## src/rtl/register_file_sb_if.sv

```systemverilog
// Bus interface for register_file_sb: write port, alloc request and the two read ports.
interface register_file_sb_if #(
    parameter int unsigned DATA_W = 16,
    parameter int unsigned ADDR_W = 3
);
    logic              write;
    logic [ADDR_W-1:0] rd_addr;
    logic [DATA_W-1:0] data;
    logic              alloc;
    logic [ADDR_W-1:0] alloc_addr;
    logic              alloc_ok;
    logic              read_en;
    logic [ADDR_W-1:0] rs_addr;
    logic [ADDR_W-1:0] rt_addr;
    logic [DATA_W-1:0] rs_data;
    logic [DATA_W-1:0] rt_data;
    logic              rs_busy;
    logic              rt_busy;
    logic [ADDR_W:0]   busy_count;

    modport master (
        output write, rd_addr, data, alloc, alloc_addr, read_en, rs_addr, rt_addr,
        input  alloc_ok, rs_data, rt_data, rs_busy, rt_busy, busy_count
    );

    modport slave (
        input  write, rd_addr, data, alloc, alloc_addr, read_en, rs_addr, rt_addr,
        output alloc_ok, rs_data, rt_data, rs_busy, rt_busy, busy_count
    );
endinterface

```

## src/rtl/register_file_sb.sv

```systemverilog
// Register file with per-register busy scoreboard, one write port and two registered read ports.
// Define REGFILE_BYPASS_EN to forward same-cycle write data/busy into the read ports.
module register_file_sb #(
    parameter int unsigned DATA_W   = 16,
    parameter int unsigned ADDR_W   = 3,
    parameter int unsigned ZERO_REG = 0
) (
    input logic               clock,
    input logic               reset_n,
    register_file_sb_if.slave bus
);
    localparam int unsigned Depth = 2 ** ADDR_W;

`ifdef REGFILE_BYPASS_EN
    localparam bit BypassEn = 1'b1;
`else
    localparam bit BypassEn = 1'b0;
`endif

    logic [DATA_W-1:0] regs_q [Depth];
    logic [DATA_W-1:0] regs_d [Depth];
    logic [Depth-1:0]  busy_q, busy_d;
    logic [ADDR_W:0]   busy_count_q, busy_count_d;
    logic [DATA_W-1:0] rs_data_q, rs_data_d, rt_data_q, rt_data_d;
    logic              rs_busy_q, rs_busy_d, rt_busy_q, rt_busy_d;
    logic              wr_en, alloc_ok, alloc_set;

    always_comb begin
        wr_en     = bus.write && !((ZERO_REG != 0) && (bus.rd_addr == '0));
        alloc_ok  = bus.alloc && (!busy_q[bus.alloc_addr] ||
                                  (bus.write && (bus.rd_addr == bus.alloc_addr)));
        // Register 0 under ZERO_REG accepts the alloc but never becomes busy.
        alloc_set = alloc_ok && !((ZERO_REG != 0) && (bus.alloc_addr == '0));
    end

    assign bus.alloc_ok = alloc_ok;

    always_comb begin
        regs_d = regs_q;
        busy_d = busy_q;
        if (wr_en) begin
            regs_d[bus.rd_addr] = bus.data;
            busy_d[bus.rd_addr] = 1'b0;
        end
        // Applied after the write so a new producer wins over a retiring one.
        if (alloc_set) begin
            busy_d[bus.alloc_addr] = 1'b1;
        end
        busy_count_d = '0;
        for (int i = 0; i < Depth; i++) begin
            busy_count_d = busy_count_d + (ADDR_W + 1)'(busy_d[i]);
        end
    end

    always_comb begin
        rs_data_d = rs_data_q;
        rs_busy_d = rs_busy_q;
        rt_data_d = rt_data_q;
        rt_busy_d = rt_busy_q;
        if (bus.read_en) begin
            rs_data_d = regs_q[bus.rs_addr];
            rs_busy_d = busy_q[bus.rs_addr];
            rt_data_d = regs_q[bus.rt_addr];
            rt_busy_d = busy_q[bus.rt_addr];
            if (BypassEn && wr_en && (bus.rs_addr == bus.rd_addr)) begin
                rs_data_d = bus.data;
                rs_busy_d = busy_d[bus.rs_addr];
            end
            if (BypassEn && wr_en && (bus.rt_addr == bus.rd_addr)) begin
                rt_data_d = bus.data;
                rt_busy_d = busy_d[bus.rt_addr];
            end
        end
    end

    always_ff @(posedge clock or negedge reset_n) begin
        if (!reset_n) begin
            for (int i = 0; i < Depth; i++) begin
                regs_q[i] <= '0;
            end
            busy_q       <= '0;
            busy_count_q <= '0;
            rs_data_q    <= '0;
            rt_data_q    <= '0;
            rs_busy_q    <= 1'b0;
            rt_busy_q    <= 1'b0;
        end else begin
            regs_q       <= regs_d;
            busy_q       <= busy_d;
            busy_count_q <= busy_count_d;
            rs_data_q    <= rs_data_d;
            rt_data_q    <= rt_data_d;
            rs_busy_q    <= rs_busy_d;
            rt_busy_q    <= rt_busy_d;
        end
    end

    assign bus.rs_data    = rs_data_q;
    assign bus.rt_data    = rt_data_q;
    assign bus.rs_busy    = rs_busy_q;
    assign bus.rt_busy    = rt_busy_q;
    assign bus.busy_count = busy_count_q;
endmodule
```

## src/flat_wrapper.sv

```systemverilog
// flat-port wrapper written by rule: the top's interface ports become plain ports
module register_file_sb_flat 
#(
    parameter int unsigned DATA_W   = 16,
    parameter int unsigned ADDR_W   = 3,
    parameter int unsigned ZERO_REG = 0
)
  (clock, reset_n, bus_write, bus_rd_addr, bus_data, bus_alloc, bus_alloc_addr, bus_read_en, bus_rs_addr, bus_rt_addr, bus_alloc_ok, bus_rs_data, bus_rt_data, bus_rs_busy, bus_rt_busy, bus_busy_count);
  register_file_sb_if #(.DATA_W(DATA_W), .ADDR_W(ADDR_W)) bus_i ();
  input logic clock;
  input logic reset_n;
  input wire logic [$bits(bus_i.write)-1:0] bus_write;
  input wire logic [$bits(bus_i.rd_addr)-1:0] bus_rd_addr;
  input wire logic [$bits(bus_i.data)-1:0] bus_data;
  input wire logic [$bits(bus_i.alloc)-1:0] bus_alloc;
  input wire logic [$bits(bus_i.alloc_addr)-1:0] bus_alloc_addr;
  input wire logic [$bits(bus_i.read_en)-1:0] bus_read_en;
  input wire logic [$bits(bus_i.rs_addr)-1:0] bus_rs_addr;
  input wire logic [$bits(bus_i.rt_addr)-1:0] bus_rt_addr;
  output wire logic [$bits(bus_i.alloc_ok)-1:0] bus_alloc_ok;
  output wire logic [$bits(bus_i.rs_data)-1:0] bus_rs_data;
  output wire logic [$bits(bus_i.rt_data)-1:0] bus_rt_data;
  output wire logic [$bits(bus_i.rs_busy)-1:0] bus_rs_busy;
  output wire logic [$bits(bus_i.rt_busy)-1:0] bus_rt_busy;
  output wire logic [$bits(bus_i.busy_count)-1:0] bus_busy_count;
  assign bus_i.write = bus_write;
  assign bus_i.rd_addr = bus_rd_addr;
  assign bus_i.data = bus_data;
  assign bus_i.alloc = bus_alloc;
  assign bus_i.alloc_addr = bus_alloc_addr;
  assign bus_i.read_en = bus_read_en;
  assign bus_i.rs_addr = bus_rs_addr;
  assign bus_i.rt_addr = bus_rt_addr;
  assign bus_alloc_ok = bus_i.alloc_ok;
  assign bus_rs_data = bus_i.rs_data;
  assign bus_rt_data = bus_i.rt_data;
  assign bus_rs_busy = bus_i.rs_busy;
  assign bus_rt_busy = bus_i.rt_busy;
  assign bus_busy_count = bus_i.busy_count;
  register_file_sb #(.DATA_W(DATA_W), .ADDR_W(ADDR_W), .ZERO_REG(ZERO_REG)) u_core (.clock(clock), .reset_n(reset_n), .bus(bus_i));
endmodule
```

## config.mk

```make
export PLATFORM = asap7
export DESIGN_NAME = register_file_sb_flat
export DESIGN_NICKNAME = d
export VERILOG_FILES = /design/src/rtl/register_file_sb_if.sv /design/src/rtl/register_file_sb.sv /design/src/flat_wrapper.sv
export SDC_FILE = /design/constraint.sdc
export NUM_CORES = 1
export LEC_CHECK = 0
export ABC_CLOCK_PERIOD_IN_PS = 475
export BUFFER_PORTS_ARGS = -buffer_cell BUFx2_ASAP7_75t_R
export CORE_MARGIN = 1
export CORE_UTILIZATION = 61
export CORNER = BC
export CTS_CLUSTER_DIAMETER = 40
export CTS_CLUSTER_SIZE = 25
export DETAILED_ROUTE_END_ITERATION = 12
export MAX_ROUTING_LAYER = M5
export PLACE_DENSITY_LB_ADDON = 0.15
export SYNTH_ARGS = -nofsm -noshare
export SYNTH_HDL_FRONTEND = slang
export SYNTH_SLANG_ARGS = --single-unit
```

## constraint.sdc

```tcl
# times in ps, capacitances in fF
create_clock -name clock -period 475 [get_ports clock]
set_input_delay 47.5 -clock clock [delete_from_list [all_inputs] [get_ports clock]]
set_output_delay 47.5 -clock clock [all_outputs]
set_load 1 [all_outputs]
```

==> results of run 1 <==
==> cell type report <==
class | instances | area [um2]
Tie cell | 174 | 7.61
Timing Repair Buffer | 85 | 6.75
Inverter | 133 | 5.88
Sequential cell | 174 | 66.0
Multi-Input combinational cell | 729 | 69.8
Fill cell | 1320 | 74.7
Tap cell | 114 | 3.32
Clock inverter | 9 | 0.846
Clock buffer | 22 | 4.42
==> power breakdown <==
group	switching, mW	internal, mW	total [mW]
logic	0.278	0.311	0.588
clock network	0.219	0.272	0.491
registers	0.0933	0.621	0.714
==> final timing paths <==
check | startpoint | end | slack, ps | depth (start not counted)
max in group asynchronous | reset_n | u_core.regs_q[84] | 360 | 3
setup reg to reg | u_core.busy_q[1] | u_core.bus.busy_count[1] | 30 | 13
hold reg to reg | u_core.bus.rs_data[13] | u_core.bus.rs_data[13] | 48 | 2
min in group clock | bus_data[13] | u_core.regs_q[125] | 4 | 2
hold / removal | reset_n | u_core.regs_q[123] | 3 | 2
setup / recovery | u_core.busy_q[1] | u_core.bus.busy_count[1] | 30 | 13
==> metal layers <==
layer  wire [um]  global-route usage (%)
M7             0                       -
M6             0                       -
M5            49                    2.04
M4           515                    4.41
M3          1650                    27.2
M2          1090                    31.1
==> logic make-up (layout without fill, tap and decap cells) <==
family          after synthesis  after routing  synth area share [%]
xor+xnor                      6              6                 0.659
compound gates              384            384                  26.0
other cells                   1            174                0.0295
buf+inv                     220            249                  8.42
flops                       174            174                  44.5
fa+ha+maj                     4              4                 0.501
simple gates                335            335                  19.9
==> Yosys cell counts (all sizes together) <==
library cell | instances | area (um2)
XOR2 | 1 | 0.160
AND4 | 5 | 0.510
INV | 133 | 5.88
OAI22 | 2 | 0.292
OAI21 | 1 | 0.117
XNOR2 | 5 | 0.816
OA211 | 137 | 16.0
OR2 | 1 | 0.0875
AND3 | 9 | 0.802
OR4 | 3 | 0.306
OR5 | 1 | 0.117
TIEHI | 1 | 0.0437
OR3 | 40 | 3.51
FA | 3 | 0.612
NOR2 | 115 | 10.1
OA21 | 23 | 2.35
AO21 | 212 | 18.6
MAJ | 1 | 0.131
AOI21 | 1 | 0.117
AO221 | 1 | 0.146
NAND2 | 126 | 11.1
AND2 | 35 | 3.06
DFFASRHQN | 174 | 66.0
BUF | 87 | 6.60
AO32 | 5 | 0.583
AOI221 | 2 | 0.408
==> worst max-delay path: stages (launching register included) <==
cell and delay [ps]:
DFFASRHQNx1 60, NAND2x1 8, OA211x2 29, AOI221x1 11, AO21x2 25, AND3x1 25, AO32x1 26, FAx1 65
XNOR2x1 29, FAx1 50, INVx1 12, FAx1 34, XOR2x2 34, XNOR2x2 20
==> stage by stage <==
stage / utilization [%] / cell area (um2) / hold WS (ps) / power, mW
after floorplan: - / 156 / 30.6 / 1.21
after global placement: 66.5 / 159 / 47.6 / 1.30
after detailed placement: 66.5 / 159 / 47.8 / 1.31
after CTS: 68.8 / 165 / 3.56 / 1.79
after global routing: 68.8 / 165 / 1.58 / 1.84
final: 68.8 / 165 / 3.15 / 1.79
==> registers in the layout (all words and copies together), names as in the netlist <==
| signal | flops |
|---|---|
| u_core.busy_q | 8 |
| u_core.bus.busy_count | 4 |
| u_core.bus.rt_data | 16 |
| u_core.regs_q | 128 |
| u_core.bus.rt_busy | 1 |
| u_core.bus.rs_data | 16 |
| u_core.bus.rs_busy | 1 |
==> what timing repair did <==
action / CTS / global route
setup endpoints to repair: 0 / 0
endpoints found under the hold margin: 5 / 0
hold buffers: 1 / 0
==> results_dict.tcl, run 1 <==
set metrics [dict create \
    status "finished clean" \
    ys_types 36 \
    maxCapViolCount 0 \
    grt_util_all_layers_pct 17.2 \
    avgSynthCellArea_um2 0.132 \
    crit_arrival_ps 495 \
    layout_commonest_cell "AO21x1" \
    ys_warn_count 1 \
    clockBufferDepth 2 \
    rows 57 \
    cts_sinks 174 \
    worstSkewPairLatency_ps 64 \
    die_area_um2 309 \
    max_slew_margin_pct 33.9 \
    first_pass_iters 4 \
    drt-initial-drc-count 282 \
    criticalPathCategory "reg2reg" \
    critPathRequiredTime_ps 525 \
    coreArea_um2 239 \
    setup_viol 0 \
    start_util_pct 62.0 \
    peakVddDrop_v 0.00360 \
    fin_tns_setup_ps 0 \
    wirelength_um 3300 \
    grt_max_degree 86 \
    cts_buffers 17 \
    die_x_um 17.6 \
    min_path_type "in2async" \
    synth_cells 1124 \
    drv_slew 0 \
    drt-wirelength-per-cell_um 2.29 \
    rsz0062_at_grt "no" \
    crit_fanout 6 \
    nNetsFinal 1350 \
    end_kind "register" \
    overflow 0 \
    ys_seq_area_share_pct 44.5 \
    netlist_area_um2 148 \
    fin_ws_ps 30.1 \
    cts_tree "built" \
    cts_max_level 4 \
    fmax_ghz 2.25 \
    place.gp.congestion 0.698 \
    final_cell_mix "AO21x1, DFFASRHQNx1, TIEHIx1" \
    portBuffers 71 \
    synthToLayoutAreaGrowth_pct 11.0 \
    grt_pass1_vias 9557 \
    yosys_register_bits 174 \
    dp_cells 1408 \
    num_vias 10700 \
    fin_crit_sh_pct 93.7 \
    cts.clk_slew.worst_paths_ps 15 \
    place_ws_ps 6.65 \
    n_antenna_cell 0 \
    fin_worst_skew_ps 4.14 \
    post-dp-hpwl_um 2050 \
    die_h_um 17.6 \
    period_needed_ps 445 \
    drc_errors 0 \
    cts_root_buf "BUFx4" \
    ctsResizeCount 0 \
    layout-drive-gt1-share_pct 24.5 \
    io_pins 72 \
    critPathLaunchType "register" \
    worst_slew_pin_slew_ps 211 \
    via_per_inst 7.46 \
    layoutNonFillerInstCount 1440 \
    grt_pass1_wl_um 5090 \
    p_leak_nw 79.2 \
    ant_nets 0 \
    cts_setup_buffers 0 \
    p_per_area_nw_per_um2 10900 \
    hold_viol_final 0 \
]
Note: power is estimated with default switching activity, not from simulation.
==> inputs of run 2 (changes only) <==
CORE_UTILIZATION = 63   (was 61)
CTS_BUF_LIST = BUFx4_ASAP7_75t_R BUFx8_ASAP7_75t_R   (was not set)
==> run 2 against run 1 <==
Effect of this change: first-iteration DRC count is 11% higher; fmax is 1.9% lower; clock power is 16% lower; non-clock buffer count is 1 lower; final cell count is 0.21% lower; register-to-register slack worse by 9 ps; via count is 0.96% higher; combinational power hardly changed; power is 4.5% lower; utilization is 2.0 points higher; worst setup slack worse by 8.7 ps; sequential cell count stayed put; critical path type unchanged.
==> results_dict.tcl, run 2 (synthesis gave the netlist of run 1 again) <==
set metrics [dict create \
    p_comb_share_pct 34.4 \
    wl_m4_um 534 \
    maxCapViolCount 0 \
    nNetsFinal 1349 \
    grt_util_all_layers_pct 17.5 \
    finish.utilization_pct 70.8 \
    drt-initial-drc-count 313 \
    layout-drive-gt1-share_pct 24.5 \
    worstSkewPairLatency_ps 61 \
    dp_cells 1406 \
    worst_slew_pin_slew_ps 227 \
    die_x_um 17.3 \
    power_mw 1.71 \
    final_cell_mix "AO21x1, DFFASRHQNx1, TIEHIx1" \
    synthToLayoutAreaGrowth_pct 10.3 \
    critPathLaunchType "register" \
    layout_commonest_cell "AO21x1" \
    clockBufferDepth 2 \
    grt_pass1_vias 9656 \
    cts_sinks 174 \
    grt_max_degree 82 \
    path_cells "NAND2x1, OA211x2, AOI221x1, AO21x2, AND3x1, AO32x1, FAx1, XNOR2x1, FAx1, INVx1, FAx1, XOR2x2, XNOR2x2" \
    num_vias 10900 \
    p_leak_nw 78.0 \
    ctsResizeCount 0 \
    drc_errors 0 \
    wirelength_um 3270 \
    die_h_um 17.3 \
    period_needed_ps 454 \
    start_util_pct 64.2 \
    io_pins 72 \
    cts_buffers 17 \
    clkPwrFrac_pct 24.0 \
    cts_max_level 4 \
    max_slew_margin_pct 28.9 \
    critPathRequiredTime_ps 519 \
    wl_m2_um 1050 \
    cts.clk_slew.worst_paths_ps 19 \
    post-dp-hpwl_um 2080 \
    p_sw_mw 0.582 \
    first_pass_iters 5 \
    criticalPathCategory "reg2reg" \
    crit_arrival_ps 498 \
    cts_hold_buffers 0 \
    cts_root_buf "BUFx4" \
    drt-wirelength-per-cell_um 2.28 \
    drv_slew 0 \
    rsz0062_at_grt "no" \
    fin_ws_ps 21.3 \
    portBuffers 71 \
    internal_power_mw 1.13 \
    top_register "u_core.regs_q" \
    ant_nets 0 \
    cts_setup_buffers 0 \
    p_sw_share_pct 34.0 \
    cts_tree "built" \
    crit_fanout 6 \
    seqPwrFrac_pct 41.6 \
    route.m3.wl_um 1620 \
    setup_viol 0 \
    place.gp.congestion 0.692 \
    slowest_stage "FAx1" \
    die_area_um2 301 \
    cp_common_cell "FAx1" \
    fin_worst_skew_ps 5.72 \
    status "finished clean" \
    fin_crit_sh_pct 95.5 \
    fin_tns_setup_ps 0 \
    coreArea_um2 231 \
    n_antenna_cell 0 \
    fmax_ghz 2.20 \
    min_path_type "in2reg" \
    end_kind "register" \
    grt_pass1_wl_um 5120 \
    p_per_area_nw_per_um2 10500 \
    rows 56 \
    overflow 0 \
    layoutNonFillerInstCount 1437 \
    largest_reg_flops 128 \
    via_per_inst 7.55 \
    place_ws_ps 3.20 \
    peakVddDrop_v 0.00347 \
    max_stage_delay_ps 67 \
    hold_viol_final 0 \
]
[run 2: changes by cell type in the layout (fill, tap and decap cells not counted), sizes merged]
cell	previous run	this run
BUF	107	104
INV	142	144
[run 2: final cells by class]
class                      count  area [um2]
clock inverter                11       0.991
tap                          112        3.27
inverter                     133        5.88
fill                        1272        67.4
multi-input combinational    729        69.8
sequential                   174        66.0
timing repair buffer          84        6.68
clock buffer                  20        3.43
tie                          174        7.61
[run 2: worst max-delay path: cells and delay by family, from the launching register on]
family | cells | cell delay (ps)
flip-flops | 1 | 61
XOR/XNOR | 3 | 83
buffers and inverters | 1 | 12
AND/OR/NAND/NOR | 2 | 34
AO/OA/AOI/OAI | 4 | 93
adder cells (fa/ha/maj) | 3 | 152
[run 2: through the flow]
step	area (um2)	hold slack (ps)
6_report	164	7.17
5_1_grt	164	5.25
4_1_cts	164	6.73
3_5_place_dp	159	47.8
3_3_place_gp	159	47.6
2_1_floorplan	156	30.6
[run 2: layer usage]
| metal | GRT usage (%) | vias to the layer above | share of wire (%) |
|---|---|---|---|
| M1 | - | 3965 | - |
| M2 | 32.3 | 5909 | 32 |
| M3 | 27.2 | 898 | 49 |
| M4 | 3.94 | 79 | 16 |
| M5 | 2.47 | 0 | 2.0 |
| M6 | - | 0 | 0 |
| M7 | - | - | 0 |
[run 2: power groups by stage]
stage / clock (mW) / sequential (mW) / combinational (mW)
after global routing: 0.429 / 0.720 / 0.615
after global placement: 0 / 0.723 / 0.575
after floorplan: 0 / 0.714 / 0.500
after CTS: 0.413 / 0.714 / 0.586
after detailed placement: 0 / 0.724 / 0.583
final: 0.411 / 0.714 / 0.589
[run 2: worst paths after layout]
| check | start | end | slack [ps] | cells after the start |
|---|---|---|---|---|
| max in group asynchronous | reset_n | u_core.regs_q[65] | 345 | 2 |
| min in group asynchronous | reset_n | u_core.regs_q[107] | 8 | 1 |
| min reg2reg | u_core.bus.rs_data[10] | u_core.bus.rs_data[10] | 48 | 2 |
| max | u_core.busy_q[1] | u_core.bus.busy_count[1] | 21 | 13 |
| min | bus_data[3] | u_core.regs_q[99] | 7 | 2 |
| max reg2reg | u_core.busy_q[1] | u_core.bus.busy_count[1] | 21 | 13 |
==> inputs of run 3 (changes only) <==
CELL_PAD_IN_SITES_DETAIL_PLACEMENT = 1   (was not set)
CELL_PAD_IN_SITES_GLOBAL_PLACEMENT = 1   (was not set)
CORE_UTILIZATION = 50   (was 63)
==> run 3 against run 2 <==
Effect of this change: the run now ends with negative hold slack unresolved; worst setup slack gained 7.2 ps; via count grew 2.0%; clock power is essentially flat; register-to-register slack gained 7 ps; non-clock buffer count grew 2; sequential share of layout area shrank 0.25 points; largest power group unchanged.
==> results_dict.tcl, run 3 (synthesis gave the netlist of run 1 again) <==
set metrics [dict create \
    status "finished, violations left" \
    violations "negative hold slack" \
    cp_common_cell "FAx1" \
    n_antenna_cell 0 \
    r2r_start "u_core.busy_q[1]" \
    crit_start "u_core.busy_q[1]" \
    period_needed_ps 446 \
    slowest_stage "FAx1" \
    crit_arrival_ps 493 \
    post-dp-hpwl_um 2220 \
    grt_pass1_wl_um 5530 \
    criticalPathCategory "reg2reg" \
    cts_setup_buffers 0 \
    drt-initial-drc-count 293 \
    cts_buffers 17 \
    worstSkewPairLatency_ps 63 \
    drv_slew 0 \
    portBuffers 71 \
    p_leak_nw 77.9 \
    crit_fanout 6 \
    synthToLayoutAreaGrowth_pct 11.0 \
    max_stage_delay_ps 65 \
    first_pass_iters 6 \
    critical_path.top_delay_family "adder cells" \
    top_register "u_core.regs_q" \
    wirelength_um 3590 \
    min_path_type "in2async" \
    wl_m4_um 460 \
    grt_max_degree 90 \
    nFillCells 2155 \
    largest_reg_flops 128 \
    route.m3.wl_um 1720 \
    fin_tns_setup_ps 0 \
    path_depth 13 \
    setup_viol 0 \
    p_per_area_nw_per_um2 10400 \
    cp-endpoint "u_core.bus.busy_count[1]" \
    r2r_cells 13 \
    maxCapViolCount 0 \
    clockBufferDepth 2 \
    final_cell_mix "AO21x1, DFFASRHQNx1, TIEHIx1" \
    end_kind "register" \
    layoutNonFillerInstCount 1454 \
    overflow 0 \
    peakVddDrop_v 0.00392 \
    layout-drive-gt1-share_pct 24.6 \
    place_ws_ps 3.42 \
    layout_commonest_cell "AO21x1" \
    die_x_um 19.2 \
    critPathRequiredTime_ps 521 \
    nNetsFinal 1351 \
    r2r_end "u_core.bus.busy_count[1]" \
    die_area_um2 369 \
    rows 63 \
    cts.clk_slew.worst_paths_ps 16 \
    fmax_ghz 2.24 \
    max_slew_margin_pct 33.5 \
    coreArea_um2 292 \
    worst-path-buf-inv 1 \
    critPathLaunchType "register" \
    via_per_inst 7.61 \
    drc_errors 0 \
    worst_slew_pin_slew_ps 213 \
    hold_viol_final 1 \
    die_h_um 19.2 \
    grt_util_all_layers_pct 15.7 \
    start_util_pct 50.8 \
    fin_worst_skew_ps 5.17 \
    regToRegSetupSlack_ps 29 \
    io_pins 72 \
    wl_m2_um 1350 \
    regArea_um2 66.0 \
    drt-wirelength-per-cell_um 2.47 \
    cts_root_buf "BUFx4" \
    fin_crit_sh_pct 94.0 \
    cts_sinks 174 \
    cts_tree "built" \
    multiInputGateArea_um2 69.8 \
    num_vias 11100 \
    fin_ws_ps 28.5 \
    rsz0062_at_grt "no" \
    grt_pass1_vias 10200 \
    ant_nets 0 \
    path_cells "NAND2x1, OA211x2, AOI221x1, AO21x2, AND3x1, AO32x1, FAx1, XNOR2x1, FAx1, INVx1, FAx1, XOR2x2, XNOR2x2" \
    cts_max_level 4 \
    holdWs_ps -1.17 \
    dp_cells 1421 \
    place.gp.congestion 0.643 \
]
run 3: cell types whose count changed in the layout (fill, tap and decap cells not counted), sizes merged:
cell | previous run | this run
CKINVDC | 0 | 3
run 3: layer usage:
layer  part of all wire [%]  GRT usage, %
M7                        0             -
M4                       13          2.84
M5                      1.6          2.01
M2                       38          30.4
M6                        0             -
M3                       48          23.7
run 3: area by class of cell:
type	count	share of cell area, %
Clock inverter	14	1.17
Timing Repair Buffer	86	4.08
Multi-Input combinational cell	729	42.4
Tap cell	126	2.23
Clock buffer	18	1.87
Tie cell	174	4.62
Inverter	133	3.57
Sequential cell	174	40.1
run 3: worst min path at each step:
stage | to | slack, ps | cells after the start
after floorplan | u_core.bus.busy_count[0] | 31 | 0
after global placement | u_core.bus.rt_data[1] | 48 | 2
after detailed placement | u_core.bus.rt_data[9] | 48 | 2
after CTS | u_core.regs_q[125] | 4 | 2
after global routing | u_core.regs_q[123] | 0.6 | 2
final | u_core.regs_q[123] | -1 | 2
run 3: repair_timing:
| item | 4_1_cts | 5_1_grt |
|---|---|---|
| gates resized for setup | 0 | 0 |
| hold buffers | 1 | 0 |
| endpoints found under the hold margin | 3 | 0 |
run 3: per-stage QoR:
stage          total power, mW  utilization [%]  cell area (um2)
6_report                  1.72             56.4              165
5_1_grt                   1.77             56.4              165
4_1_cts                   1.72             56.4              165
3_5_place_dp              1.31             54.6              160
3_3_place_gp              1.30             54.6              160
2_1_floorplan             1.21                -              156
run 3: where the power goes:
part           internal, mW  total [mW]  switching, mW
Clock                 0.188       0.413          0.225
Combinational         0.310       0.590          0.280
Sequential            0.620       0.714         0.0948
